File: config.mk
export PLATFORM = ihp-sg13g2
export DESIGN_NAME = uart_mult_frame_ctrl_flat
export DESIGN_NICKNAME = d
export VERILOG_FILES = /design/src/rtl/uart_mult_frame_ctrl_pkg.sv /design/src/rtl/uart_mult_frame_ctrl_if.sv /design/src/rtl/uart_mult_frame_ctrl_timeout.sv /design/src/rtl/uart_mult_frame_ctrl.sv /design/src/flat_wrapper.sv
export SDC_FILE = /design/constraint.sdc
export NUM_CORES = 1
export LEC_CHECK = 0
export BUFFER_PORTS_ARGS = -buffer_cell sg13g2_buf_4
export CORE_MARGIN = 24
export CORE_UTILIZATION = 55
export DETAILED_ROUTE_END_ITERATION = 16
export GPL_TIMING_DRIVEN = 0
export MAX_ROUTING_LAYER = Metal4
export PLACE_DENSITY = 0.79
export SETUP_SLACK_MARGIN = 0.4
export SYNTH_ARGS = -nofsm -noshare
export SYNTH_HDL_FRONTEND = slang
export SYNTH_HIERARCHICAL = 1
export SYNTH_SLANG_ARGS = --single-unit
File: constraint.sdc
create_clock -name clk_int -period 4.6 [get_ports clk_int]
set_clock_uncertainty 0.15 [all_clocks]
set_input_delay 0.46 -clock clk_int [delete_from_list [all_inputs] [get_ports clk_int]]
set_output_delay 0.46 -clock clk_int [all_outputs]
set_load 0.01 [all_outputs]
File: src/rtl/uart_mult_frame_ctrl_pkg.sv
// Shared types and helpers for the UART multiplier frame controller.
// Frame states, default sync marker and timeout, byte XOR helper.
package uart_mult_pkg;

    typedef enum logic [2:0] {
        ST_IDLE    = 3'd0,
        ST_RX_A    = 3'd1,
        ST_RX_B    = 3'd2,
        ST_RX_CHK  = 3'd3,
        ST_MULT    = 3'd4,
        ST_TX_LOAD = 3'd5,
        ST_TX_WAIT = 3'd6
    } frame_state_t;

    localparam logic [7:0]  SYNC_BYTE_DEF   = 8'hA5;
    localparam logic [27:0] TIMEOUT_DEF     = 28'd1000000;

    // Running byte-wise XOR used for frame and response checksums.
    function automatic logic [7:0] xor8(input logic [7:0] acc, input logic [7:0] b);
        return acc ^ b;
    endfunction

endpackage

File: src/rtl/uart_mult_frame_ctrl_if.sv
// Byte/multiplier bus between the frame controller and its environment.
// master = frame controller side, slave = UART wrapper / multiplier side.
interface uart_mult_frame_ctrl_if #(
    parameter int OP_WIDTH = 16
) ();
    logic [7:0]            rx_data;
    logic                  rx_valid;
    logic                  tx_ready;
    logic [7:0]            tx_data;
    logic                  tx_start;
    logic [OP_WIDTH-1:0]   mult_a;
    logic [OP_WIDTH-1:0]   mult_b;
    logic                  mult_start;
    logic                  mult_done;
    logic [2*OP_WIDTH-1:0] mult_result;

    modport master (
        input  rx_data, rx_valid, tx_ready, mult_done, mult_result,
        output tx_data, tx_start, mult_a, mult_b, mult_start
    );

    modport slave (
        output rx_data, rx_valid, tx_ready, mult_done, mult_result,
        input  tx_data, tx_start, mult_a, mult_b, mult_start
    );
endinterface

File: src/rtl/uart_mult_frame_ctrl_timeout.sv
// Inter-byte timeout counter: clears on clr or when disabled, pulses expire
// on the cycle the count reaches TIMEOUT_CYCLES-1 without a clear.
module uart_frame_timeout #(
    parameter logic [27:0] TIMEOUT_CYCLES = 28'd1000000
) (
    input  logic clk,
    input  logic rst_n,
    input  logic clr,
    input  logic en,
    output logic expire
);

    logic [27:0] cnt_r;

    // Terminal count detect; a clear in the same cycle wins.
    always_comb begin
        if (en && !clr && (cnt_r == (TIMEOUT_CYCLES - 28'd1))) begin
            expire = 1'b1;
        end else begin
            expire = 1'b0;
        end
    end

    // Idle-cycle counter.
    always_ff @(posedge clk or negedge rst_n) begin
        if (!rst_n) begin
            cnt_r <= 28'd0;
        end else if (clr || !en || expire) begin
            cnt_r <= 28'd0;
        end else begin
            cnt_r <= cnt_r + 28'd1;
        end
    end

endmodule

File: src/rtl/uart_mult_frame_ctrl.sv
// Parses [SYNC, A, B (, CHK)] rx frames, launches the multiplier and streams
// the product back MSB byte first. Optional checksum: UART_FRAME_CHKSUM_EN.
module uart_mult_frame_ctrl
    import uart_mult_pkg::*;
#(
    parameter int          OP_WIDTH       = 16,
    parameter logic [7:0]  SYNC_BYTE      = SYNC_BYTE_DEF,
    parameter logic [27:0] TIMEOUT_CYCLES = TIMEOUT_DEF
) (
    input  logic                   clk_int,
    input  logic                   uart_reset,
    uart_mult_frame_ctrl_if.master bus,
    output logic                   frame_error,
    output logic                   busy
);

    localparam int NB = OP_WIDTH / 8;
`ifdef UART_FRAME_CHKSUM_EN
    localparam int TX_NB = 2 * NB + 1;
`else
    localparam int TX_NB = 2 * NB;
`endif
    localparam int TXW   = TX_NB * 8;
    localparam int CNT_W = $clog2(TX_NB + 1);
    localparam logic [CNT_W-1:0] OP_LAST  = CNT_W'(NB - 1);
    localparam logic [CNT_W-1:0] TX_INIT  = CNT_W'(TX_NB);
    localparam logic [CNT_W-1:0] CNT_ZERO = {CNT_W{1'b0}};
    localparam logic [CNT_W-1:0] CNT_ONE  = CNT_W'(1);

    frame_state_t          state_r;
    logic [CNT_W-1:0]      byte_cnt_r;
    logic [OP_WIDTH-1:0]   a_sh_r;
    logic [OP_WIDTH-1:0]   b_sh_r;
    logic [OP_WIDTH-1:0]   a_next_s;
    logic [OP_WIDTH-1:0]   b_next_s;
    logic [TXW-1:0]        tx_sh_r;
    logic [7:0]            tx_data_r;
    logic                  tx_start_r;
    logic [OP_WIDTH-1:0]   mult_a_r;
    logic [OP_WIDTH-1:0]   mult_b_r;
    logic                  mult_start_r;
    logic                  frame_error_r;
    logic                  busy_r;
    logic                  tmo_en_s;
    logic                  tmo_expire_s;
`ifdef UART_FRAME_CHKSUM_EN
    logic [7:0]            chk_r;
    logic [7:0]            res_xor_s;
`endif

    assign bus.tx_data    = tx_data_r;
    assign bus.tx_start   = tx_start_r;
    assign bus.mult_a     = mult_a_r;
    assign bus.mult_b     = mult_b_r;
    assign bus.mult_start = mult_start_r;
    assign frame_error    = frame_error_r;
    assign busy           = busy_r;

    // Operand shift-in, MSB byte first.
    always_comb begin
        a_next_s = OP_WIDTH'({a_sh_r, bus.rx_data});
        b_next_s = OP_WIDTH'({b_sh_r, bus.rx_data});
    end

`ifdef UART_FRAME_CHKSUM_EN
    // XOR of all product bytes, appended as the trailing response byte.
    always_comb begin
        res_xor_s = 8'h00;
        for (int i = 0; i < 2 * NB; i++) begin
            res_xor_s = xor8(res_xor_s, bus.mult_result[i*8 +: 8]);
        end
    end
`endif

    // Timeout only runs while a frame is being received.
    always_comb begin
        case (state_r)
            ST_RX_A, ST_RX_B, ST_RX_CHK: tmo_en_s = 1'b1;
            default:                     tmo_en_s = 1'b0;
        endcase
    end

    uart_frame_timeout #(
        .TIMEOUT_CYCLES (TIMEOUT_CYCLES)
    ) u_timeout (
        .clk    (clk_int),
        .rst_n  (uart_reset),
        .clr    (bus.rx_valid),
        .en     (tmo_en_s),
        .expire (tmo_expire_s)
    );

    // Frame FSM with registered outputs.
    always_ff @(posedge clk_int or negedge uart_reset) begin
        if (!uart_reset) begin
            state_r       <= ST_IDLE;
            byte_cnt_r    <= CNT_ZERO;
            a_sh_r        <= '0;
            b_sh_r        <= '0;
            tx_sh_r       <= '0;
            tx_data_r     <= 8'h00;
            tx_start_r    <= 1'b0;
            mult_a_r      <= '0;
            mult_b_r      <= '0;
            mult_start_r  <= 1'b0;
            frame_error_r <= 1'b0;
            busy_r        <= 1'b0;
`ifdef UART_FRAME_CHKSUM_EN
            chk_r         <= 8'h00;
`endif
        end else begin
            mult_start_r  <= 1'b0;
            frame_error_r <= 1'b0;
            case (state_r)
                ST_IDLE: begin
                    if (bus.rx_valid && (bus.rx_data == SYNC_BYTE)) begin
                        state_r    <= ST_RX_A;
                        busy_r     <= 1'b1;
                        byte_cnt_r <= CNT_ZERO;
`ifdef UART_FRAME_CHKSUM_EN
                        chk_r      <= 8'h00;
`endif
                    end
                end
                ST_RX_A: begin
                    if (bus.rx_valid) begin
                        a_sh_r <= a_next_s;
`ifdef UART_FRAME_CHKSUM_EN
                        chk_r  <= xor8(chk_r, bus.rx_data);
`endif
                        if (byte_cnt_r == OP_LAST) begin
                            byte_cnt_r <= CNT_ZERO;
                            state_r    <= ST_RX_B;
                        end else begin
                            byte_cnt_r <= byte_cnt_r + CNT_ONE;
                        end
                    end else if (tmo_expire_s) begin
                        frame_error_r <= 1'b1;
                        busy_r        <= 1'b0;
                        byte_cnt_r    <= CNT_ZERO;
                        state_r       <= ST_IDLE;
                    end
                end
                ST_RX_B: begin
                    if (bus.rx_valid) begin
                        b_sh_r <= b_next_s;
`ifdef UART_FRAME_CHKSUM_EN
                        chk_r  <= xor8(chk_r, bus.rx_data);
`endif
                        if (byte_cnt_r == OP_LAST) begin
                            byte_cnt_r <= CNT_ZERO;
`ifdef UART_FRAME_CHKSUM_EN
                            state_r    <= ST_RX_CHK;
`else
                            state_r      <= ST_MULT;
                            mult_start_r <= 1'b1;
                            mult_a_r     <= a_sh_r;
                            mult_b_r     <= b_next_s;
`endif
                        end else begin
                            byte_cnt_r <= byte_cnt_r + CNT_ONE;
                        end
                    end else if (tmo_expire_s) begin
                        frame_error_r <= 1'b1;
                        busy_r        <= 1'b0;
                        byte_cnt_r    <= CNT_ZERO;
                        state_r       <= ST_IDLE;
                    end
                end
`ifdef UART_FRAME_CHKSUM_EN
                ST_RX_CHK: begin
                    if (bus.rx_valid) begin
                        if (bus.rx_data == chk_r) begin
                            state_r      <= ST_MULT;
                            mult_start_r <= 1'b1;
                            mult_a_r     <= a_sh_r;
                            mult_b_r     <= b_sh_r;
                        end else begin
                            frame_error_r <= 1'b1;
                            busy_r        <= 1'b0;
                            state_r       <= ST_IDLE;
                        end
                    end else if (tmo_expire_s) begin
                        frame_error_r <= 1'b1;
                        busy_r        <= 1'b0;
                        state_r       <= ST_IDLE;
                    end
                end
`endif
                ST_MULT: begin
                    if (bus.mult_done) begin
`ifdef UART_FRAME_CHKSUM_EN
                        tx_sh_r <= {bus.mult_result, res_xor_s};
`else
                        tx_sh_r <= bus.mult_result;
`endif
                        byte_cnt_r <= TX_INIT;
                        state_r    <= ST_TX_LOAD;
                    end
                end
                ST_TX_LOAD: begin
                    // Raise once the UART is idle, drop once it has gone busy.
                    if (!tx_start_r) begin
                        if (bus.tx_ready) begin
                            tx_start_r <= 1'b1;
                            tx_data_r  <= tx_sh_r[TXW-1 -: 8];
                        end
                    end else if (!bus.tx_ready) begin
                        tx_start_r <= 1'b0;
                        state_r    <= ST_TX_WAIT;
                    end
                end
                ST_TX_WAIT: begin
                    if (bus.tx_ready) begin
                        if (byte_cnt_r == CNT_ONE) begin
                            byte_cnt_r <= CNT_ZERO;
                            busy_r     <= 1'b0;
                            state_r    <= ST_IDLE;
                        end else begin
                            byte_cnt_r <= byte_cnt_r - CNT_ONE;
                            tx_sh_r    <= {tx_sh_r[TXW-9:0], 8'h00};
                            state_r    <= ST_TX_LOAD;
                        end
                    end
                end
                default: begin
                    tx_start_r <= 1'b0;
                    busy_r     <= 1'b0;
                    byte_cnt_r <= CNT_ZERO;
                    state_r    <= ST_IDLE;
                end
            endcase
        end
    end

endmodule
File: src/flat_wrapper.sv
// flat-port wrapper written by rule: the top's interface ports become plain ports
module uart_mult_frame_ctrl_flat import uart_mult_pkg::*;
#(
    parameter int          OP_WIDTH       = 16,
    parameter logic [7:0]  SYNC_BYTE      = SYNC_BYTE_DEF,
    parameter logic [27:0] TIMEOUT_CYCLES = TIMEOUT_DEF
)
  (clk_int, uart_reset, frame_error, busy, bus_rx_data, bus_rx_valid, bus_tx_ready, bus_mult_done, bus_mult_result, bus_tx_data, bus_tx_start, bus_mult_a, bus_mult_b, bus_mult_start);
  uart_mult_frame_ctrl_if #(.OP_WIDTH(OP_WIDTH)) bus_i ();
  input  logic clk_int;
  input  logic uart_reset;
  output logic frame_error;
  output logic busy;
  input wire logic [$bits(bus_i.rx_data)-1:0] bus_rx_data;
  input wire logic [$bits(bus_i.rx_valid)-1:0] bus_rx_valid;
  input wire logic [$bits(bus_i.tx_ready)-1:0] bus_tx_ready;
  input wire logic [$bits(bus_i.mult_done)-1:0] bus_mult_done;
  input wire logic [$bits(bus_i.mult_result)-1:0] bus_mult_result;
  output wire logic [$bits(bus_i.tx_data)-1:0] bus_tx_data;
  output wire logic [$bits(bus_i.tx_start)-1:0] bus_tx_start;
  output wire logic [$bits(bus_i.mult_a)-1:0] bus_mult_a;
  output wire logic [$bits(bus_i.mult_b)-1:0] bus_mult_b;
  output wire logic [$bits(bus_i.mult_start)-1:0] bus_mult_start;
  assign bus_i.rx_data = bus_rx_data;
  assign bus_i.rx_valid = bus_rx_valid;
  assign bus_i.tx_ready = bus_tx_ready;
  assign bus_i.mult_done = bus_mult_done;
  assign bus_i.mult_result = bus_mult_result;
  assign bus_tx_data = bus_i.tx_data;
  assign bus_tx_start = bus_i.tx_start;
  assign bus_mult_a = bus_i.mult_a;
  assign bus_mult_b = bus_i.mult_b;
  assign bus_mult_start = bus_i.mult_start;
  uart_mult_frame_ctrl #(.OP_WIDTH(OP_WIDTH), .SYNC_BYTE(SYNC_BYTE), .TIMEOUT_CYCLES(TIMEOUT_CYCLES)) u_core (.clk_int(clk_int), .uart_reset(uart_reset), .bus(bus_i), .frame_error(frame_error), .busy(busy));
endmodule
== Word level (Yosys, flattened, before mapping) ==
Index checks and enable logic that the tools add are counted.

* Register bits after elaboration: 134
* Input bits: 45
* Output and inout bits: 44
* Word-level logic and storage cells: 102

* Add/sub/neg operators: 3
* Equal/unequal tests: 21
* Mux-type cells: 41
* Bitwise gates (word level): 3
* Reductions and logical operators: 21

{| class="wikitable"
|+ Operator list
! operator !! count
|-
| 2-to-1 mux 32 bit || 3
|-
| case mux 32 bit (2 select lines) || 1
|-
| 2-to-1 mux 3 bit || 18
|-
| adder 28 x 1 -> 28 bit, second input constant || 1
|-
| == test 28 x 20 -> 1 bit, second input constant || 1
|-
| 2-to-1 mux 28 bit || 1
|-
| case mux 3 bit (6 select lines) || 1
|-
| case mux 3 bit (5 select lines) || 1
|-
| 2-to-1 mux 1 bit || 14
|-
| != test 2 bit, second input constant || 5
|-
| == test 3 bit, second input constant || 3
|-
| == test 8 bit, second input constant || 1
|-
| != test 2 x 1 -> 1 bit, second input constant || 4
|-
| AND reduction 7 bit || 1
|-
| == test 3 x 1 -> 1 bit, second input constant || 2
|-
| == test 3 x 2 -> 1 bit, second input constant || 2
|-
| != test 3 x 2 -> 1 bit, second input constant || 2
|-
| AND reduction 3 bit || 2
|-
| AND reduction 6 bit || 1
|-
| AND reduction 5 bit || 1
|-
| OR reduction 5 bit || 1
|-
| case mux 1 bit (4 select lines) || 1
|-
| AND reduction 2 bit || 2
|-
| AND reduction 4 bit || 1
|-
| other kinds (12) || 19
|}

== Depth between registers and ports, before layout ==
* Depth after elaboration: 9
* Depth in mapped cells: 12
* Gate-level depth less buffers: 10

== Hierarchy ==
The synthesis kept the hierarchy.

{| class="wikitable"
|+ By module, submodules not included
! module !! instances !! cells an instance !! area an instance (µm²) !! seq. area each (µm²)
|-
| uart_mult_frame_ctrl || 1 || 349 || 8612.5 || 5192.8
|-
| uart_frame_timeout || 1 || 169 || 2999.2 || 1371.7
|}

== Worst setup path after synthesis ==
Ideal clock, no wire load.

* Path kind: input to register
* Start: input port bus_rx_valid
* End: register u_core.byte_cnt_r[2]
* Library setup time: 122 ps
* Arrival: 1666 ps
* Data required time: 4328 ps
* Slack: 2662 ps
* Cell stages on the path: 9
* Cells stage by stage: nand2b_1 or4_1 nor4_2 buf_8 or2_1 a21oi_1 a21oi_1 nand3b_1 mux2_1

* Longest elaborated chain between the ends: 6

{| class="wikitable"
|+ Ends and longest elaborated chain
! element !! RTL line !! source
|-
| from (decl) || flat_wrapper.sv:15 || <nowiki>input wire logic [$bits(bus_i.rx_valid)-1:0] bus_rx_valid;</nowiki>
|-
| zero test 1 bit || uart_mult_frame_ctrl_timeout.sv:17 || <nowiki>if (en && !clr && (cnt_r == (TIMEOUT_CYCLES - 28'd1))) begin</nowiki>
|-
| logical AND 1 bit (2 in series) || uart_mult_frame_ctrl_timeout.sv:17 ||
|-
| 2-to-1 mux 1 bit || uart_mult_frame_ctrl_timeout.sv:17 ||
|-
| named net u_core.tmo_expire_s || uart_mult_frame_ctrl.sv:45 || <nowiki>logic tmo_expire_s;</nowiki>
|-
| != test 3 x 1 -> 1 bit (no source line) || n/a ||
|-
| AND reduction 5 bit (no source line) || n/a ||
|-
| to (signal assigned) || uart_mult_frame_ctrl.sv:135 || <nowiki>byte_cnt_r <= byte_cnt_r + CNT_ONE;</nowiki>
|-
| to (signal assigned) || uart_mult_frame_ctrl.sv:161 || <nowiki>byte_cnt_r <= byte_cnt_r + CNT_ONE;</nowiki>
|-
| to (signal assigned) || uart_mult_frame_ctrl.sv:220 || <nowiki>byte_cnt_r <= byte_cnt_r - CNT_ONE;</nowiki>
|-
| to (decl) || uart_mult_frame_ctrl.sv:31 || <nowiki>logic [CNT_W-1:0] byte_cnt_r;</nowiki>
|}

The timed path passes the listed nets, and every way through them passes these cells.
A chain may end at the register's enable or synchronous reset.

== Worst setup path in the final report ==
* Start: register u_core.state_r[1]
* End: register u_core.byte_cnt_r[2]

* Longest elaborated chain between the ends: 8

{| class="wikitable"
|+ Ends and longest elaborated chain
! element !! RTL line !! source
|-
| from (decl) || uart_mult_frame_ctrl.sv:30 || <nowiki>frame_state_t state_r;</nowiki>
|-
| from (signal assigned) || uart_mult_frame_ctrl.sv:96 || <nowiki>state_r <= ST_IDLE;</nowiki>
|-
| from (signal assigned) || uart_mult_frame_ctrl.sv:117 || <nowiki>state_r <= ST_RX_A;</nowiki>
|-
| from (signal assigned) || uart_mult_frame_ctrl.sv:133 || <nowiki>state_r <= ST_RX_B;</nowiki>
|-
| == test 3 x 1 -> 1 bit or == test 3 x 2 -> 1 bit (tied branches) || uart_mult_frame_ctrl.sv:77 || <nowiki>case (state_r)</nowiki>
|-
| OR reduction 3 bit * || uart_mult_frame_ctrl.sv:77 ||
|-
| 2-to-1 mux 1 bit * || uart_mult_frame_ctrl.sv:77 ||
|-
| named net u_core.tmo_en_s || uart_mult_frame_ctrl.sv:44 || <nowiki>logic tmo_en_s;</nowiki>
|-
| logical AND 1 bit * (2 in series) || uart_mult_frame_ctrl_timeout.sv:17 ||
|-
| 2-to-1 mux 1 bit * || uart_mult_frame_ctrl_timeout.sv:17 ||
|-
| named net u_core.tmo_expire_s || uart_mult_frame_ctrl.sv:45 ||
|-
| != test 3 x 1 -> 1 bit (no source line) * || n/a ||
|-
| AND reduction 5 bit (no source line) * || n/a ||
|}

The timed path passes the listed nets; every way through them passes the cells marked *.

==> results.md <==
- Final-stage net count: 751
- WHS: 0.129 ns
- Most common cell after layout, fill and taps aside: dfrbpq_1
- Die Wd: 193 µm
- Max FO, Critical Path: 8
- Maxcap violations: 0
- Antenna violations before repair: 0
- CP Cell Sequence: buf_16 -> buf_1 -> nor2_1 -> nor2_1 -> nand2b_1 -> or4_1 -> nor4_2 -> buf_8 -> buf_1 -> or2_1 -> a21oi_1 -> a21oi_1 -> nand3b_1 -> mux2_1
- Pin count of the biggest net entering global routing: 17
- Max-slew violations: 0
- FMAX: 0.381 GHz
- Critical Path Sink Type: register
- Clock sink count: 134
- WHS Path Cells: 3
- P&R area growth vs syn: 27.3%
- Setup Buffers After CTS: 0
- Iteration-0 DRC Markers: 305
- WHS Endpoint: u_core/tx_sh_r[4]
- FF-to-FF Start: u_core/state_r[1]
- Leading cell types in the layout, fill and taps excluded: dfrbpq_1, mux2_1, buf_4
- Final min period: 2.63 ns
- Syn_nets: 563
- Worst Reg-to-Reg Cells: 14
- Finished Layout Cells: 710
- Cells after Synth: 518
- Req. time, crit path: 4.69 ns
- Number of H-tree levels: 5
- Reg2reg setup slack: 1.97 ns
- Number of CTS-inserted buffers: 49
- Critical Path Slowest Stage Cell: nor4_2
- Status: finished with violations
- Synth top area share: 56.5%
- Num ports: 89
- Crit path kind: reg2reg
- # DRC: 0
- Synth warn: 5
- HP Class: in2reg
- Worst Setup SP: u_core/state_r[1]
- Number of buffers and inverters on the critical path: 4
- Failing checks: max-fanout violations
- Max-fanout violation count: 1
- Gr ovfl total: 0
- 1st-pass router iterations: 7
- First-pass GRT wire length: 35200 µm
- Synthesized flop and latch total: 134
- Wire per inst: 31.6 µm
- N_diodes: 0
- GRT Util Overall: 11.4%
- CTS tree: built
- Worst setup SP type: register
- Number of global-route vias before repair: 5069
- Yosys cell types: 36
- Syn Std Cell Area: 11600 µm²
- Starting density of the core: 57.3%
- Die Height: 193 µm
- Antenna-violating nets left: 0
- DIE AREA: 37400 µm²
- PostCTS Resize Cnt: 0
- Final Hold Fails: 0
- Layout cell share with drive strength beyond 1: 25.2%
- Pwr/cell area: 310 nW/µm²
- DRT Wirelength: 22400 µm
- CP delay by family, top: simple AND/OR/NAND/NOR gates
- Routed vias/inst: 6.66
- TAP cells: 0
- HPWL reported at the end of detailed placement: 17000 µm
- R2r endpoint: u_core/byte_cnt_r[2]
- Sequential area share after synthesis: 56.5%
- Final core utilization: 72.9%
- Port bufs: 88
- Slew @ Worst Pin: 0.400 ns
- Critical Path Max Stage Delay: 0.38 ns
- Worst skew pair latency: 0.36 ns
- Crit share post-route: 57.1%
- Placed insts: 655
- CTS clk-pin slew, worst paths: 0.02 ns
- Top post-synthesis cells by area: dfrbpq_1, mux2_1, o21ai_1, a221oi_1, nor3_2
- Worst Hold Launch: bus_mult_result[4]
- Power, Total: 4590 µW
- Placer Congestion: 0.597
- Post-CTS Hold Fix Bufs: 0
- Clock buffer depth: 3
- P_leak: 0.480 µW
- Row Count: 37
- Root buf cell: buf_8
- Setup TNS: 0 ns
- Cell taking the most area after synthesis: dfrbpq_1
- RSZ-0062 raised after global routing: no
- Mean Syn Cell Area: 22.4 µm²
- Worst VDD drop: 5640 µV
- Final setup viols: 0
- Core Region: 20300 µm²
- CP arrival: 2.72 ns
- Slew headroom: 84.0%
- DR vias: 4730
[routing by layer]
metal   share of wire [%]  vias to the layer above  GRT usage (%)  wire length, µm
Metal1                  -                     2366              -                -
Metal4                2.5                        0              0              557
Metal5                  0                        -              -                0
Metal2                 56                     2221           22.0            12700
Metal3                 41                      143           12.1             9230
[sequential cells by signal (all words and copies together) (netlist names)]
name	count
u_core/bus.mult_b	16
u_core/byte_cnt_r	3
u_core/state_r	3
u_core/u_timeout/cnt_r	28
u_core/bus.tx_start	1
u_core/tx_sh_r	32
u_core/bus.mult_a	16
u_core/a_sh_r	16
u_core/busy	1
u_core/b_sh_r	8
u_core/frame_error	1
u_core/bus.mult_start	1
u_core/bus.tx_data	8
[worst reg2reg max path: stages (launching register included)]
cell and delay [ns]:
dfrbpq_1 0.23, buf_16 0.10, buf_1 0.15, nor2_1 0.13
nor2_1 0.09, nand2b_1 0.10, or4_1 0.23, nor4_2 0.38
buf_8 0.17, buf_1 0.15, or2_1 0.11, a21oi_1 0.06
a21oi_1 0.18, nand3b_1 0.14, mux2_1 0.14
[final cells by class]
cell class              instances  area [µm²]
plain buffers                  32         464
clock buffers                  49        1500
clock inverters                 6        32.7
fillers                       822        5490
inverters                      22         122
multi-input cells             330        4460
flip-flops and latches        134        6560
repair buffers                137        1630
[synthesized netlist by cell type, drive strengths merged]
cell type    n
dfrbpq     134
nand2       17
or4          5
nor3        24
nor4         7
xnor2       10
mux2       113
a221oi      14
nand3b       4
or3         10
xor2         5
nor2b        5
and3         8
nand3       10
o21ai       25
inv         22
a22oi       11
and4         4
buf         32
a21oi        8
nor2        12
a21o         3
and2         4
or2          7
nand4       16
nand2b       8
[power by group]
group | total, µW | switching [µW] | internal, µW
clock network | 1450 | 417 | 1030
registers | 2270 | 159 | 2110
logic | 868 | 356 | 511
total | 4590 | 932 | 3650
[cell families after synthesis]
kind of cell	Yosys count	synth area share (%)
and+or+nand+nor	141	13.2
DFF	134	56.5
muxes	113	17.7
AOI/OAI and AO/OA	61	5.73
buffers and inverters	54	5.05
xor gates and xnor gates	15	1.88
[per-stage QoR]
stage                     setup slack [ns]  instance area [µm²]
after global placement                2.33                12900
after CTS                             2.01                14800
after floorplan                       2.66                11600
after detailed placement              2.02                13200
final                                 1.97                14800
after global routing                  1.82                14800
[how the worst max path moves through the flow]
stage               cells past startpoint                    to  slack [ns]
floorplan                               9  u_core/byte_cnt_r[2]        2.66
global placement                       10  u_core/byte_cnt_r[2]        2.33
detailed placement                     14  u_core/byte_cnt_r[2]        2.02
CTS                                    14  u_core/byte_cnt_r[2]        2.01
global route                           14  u_core/byte_cnt_r[2]        1.82
finish                                 14  u_core/byte_cnt_r[2]        1.97
Power figures use the tool's default switching activity.
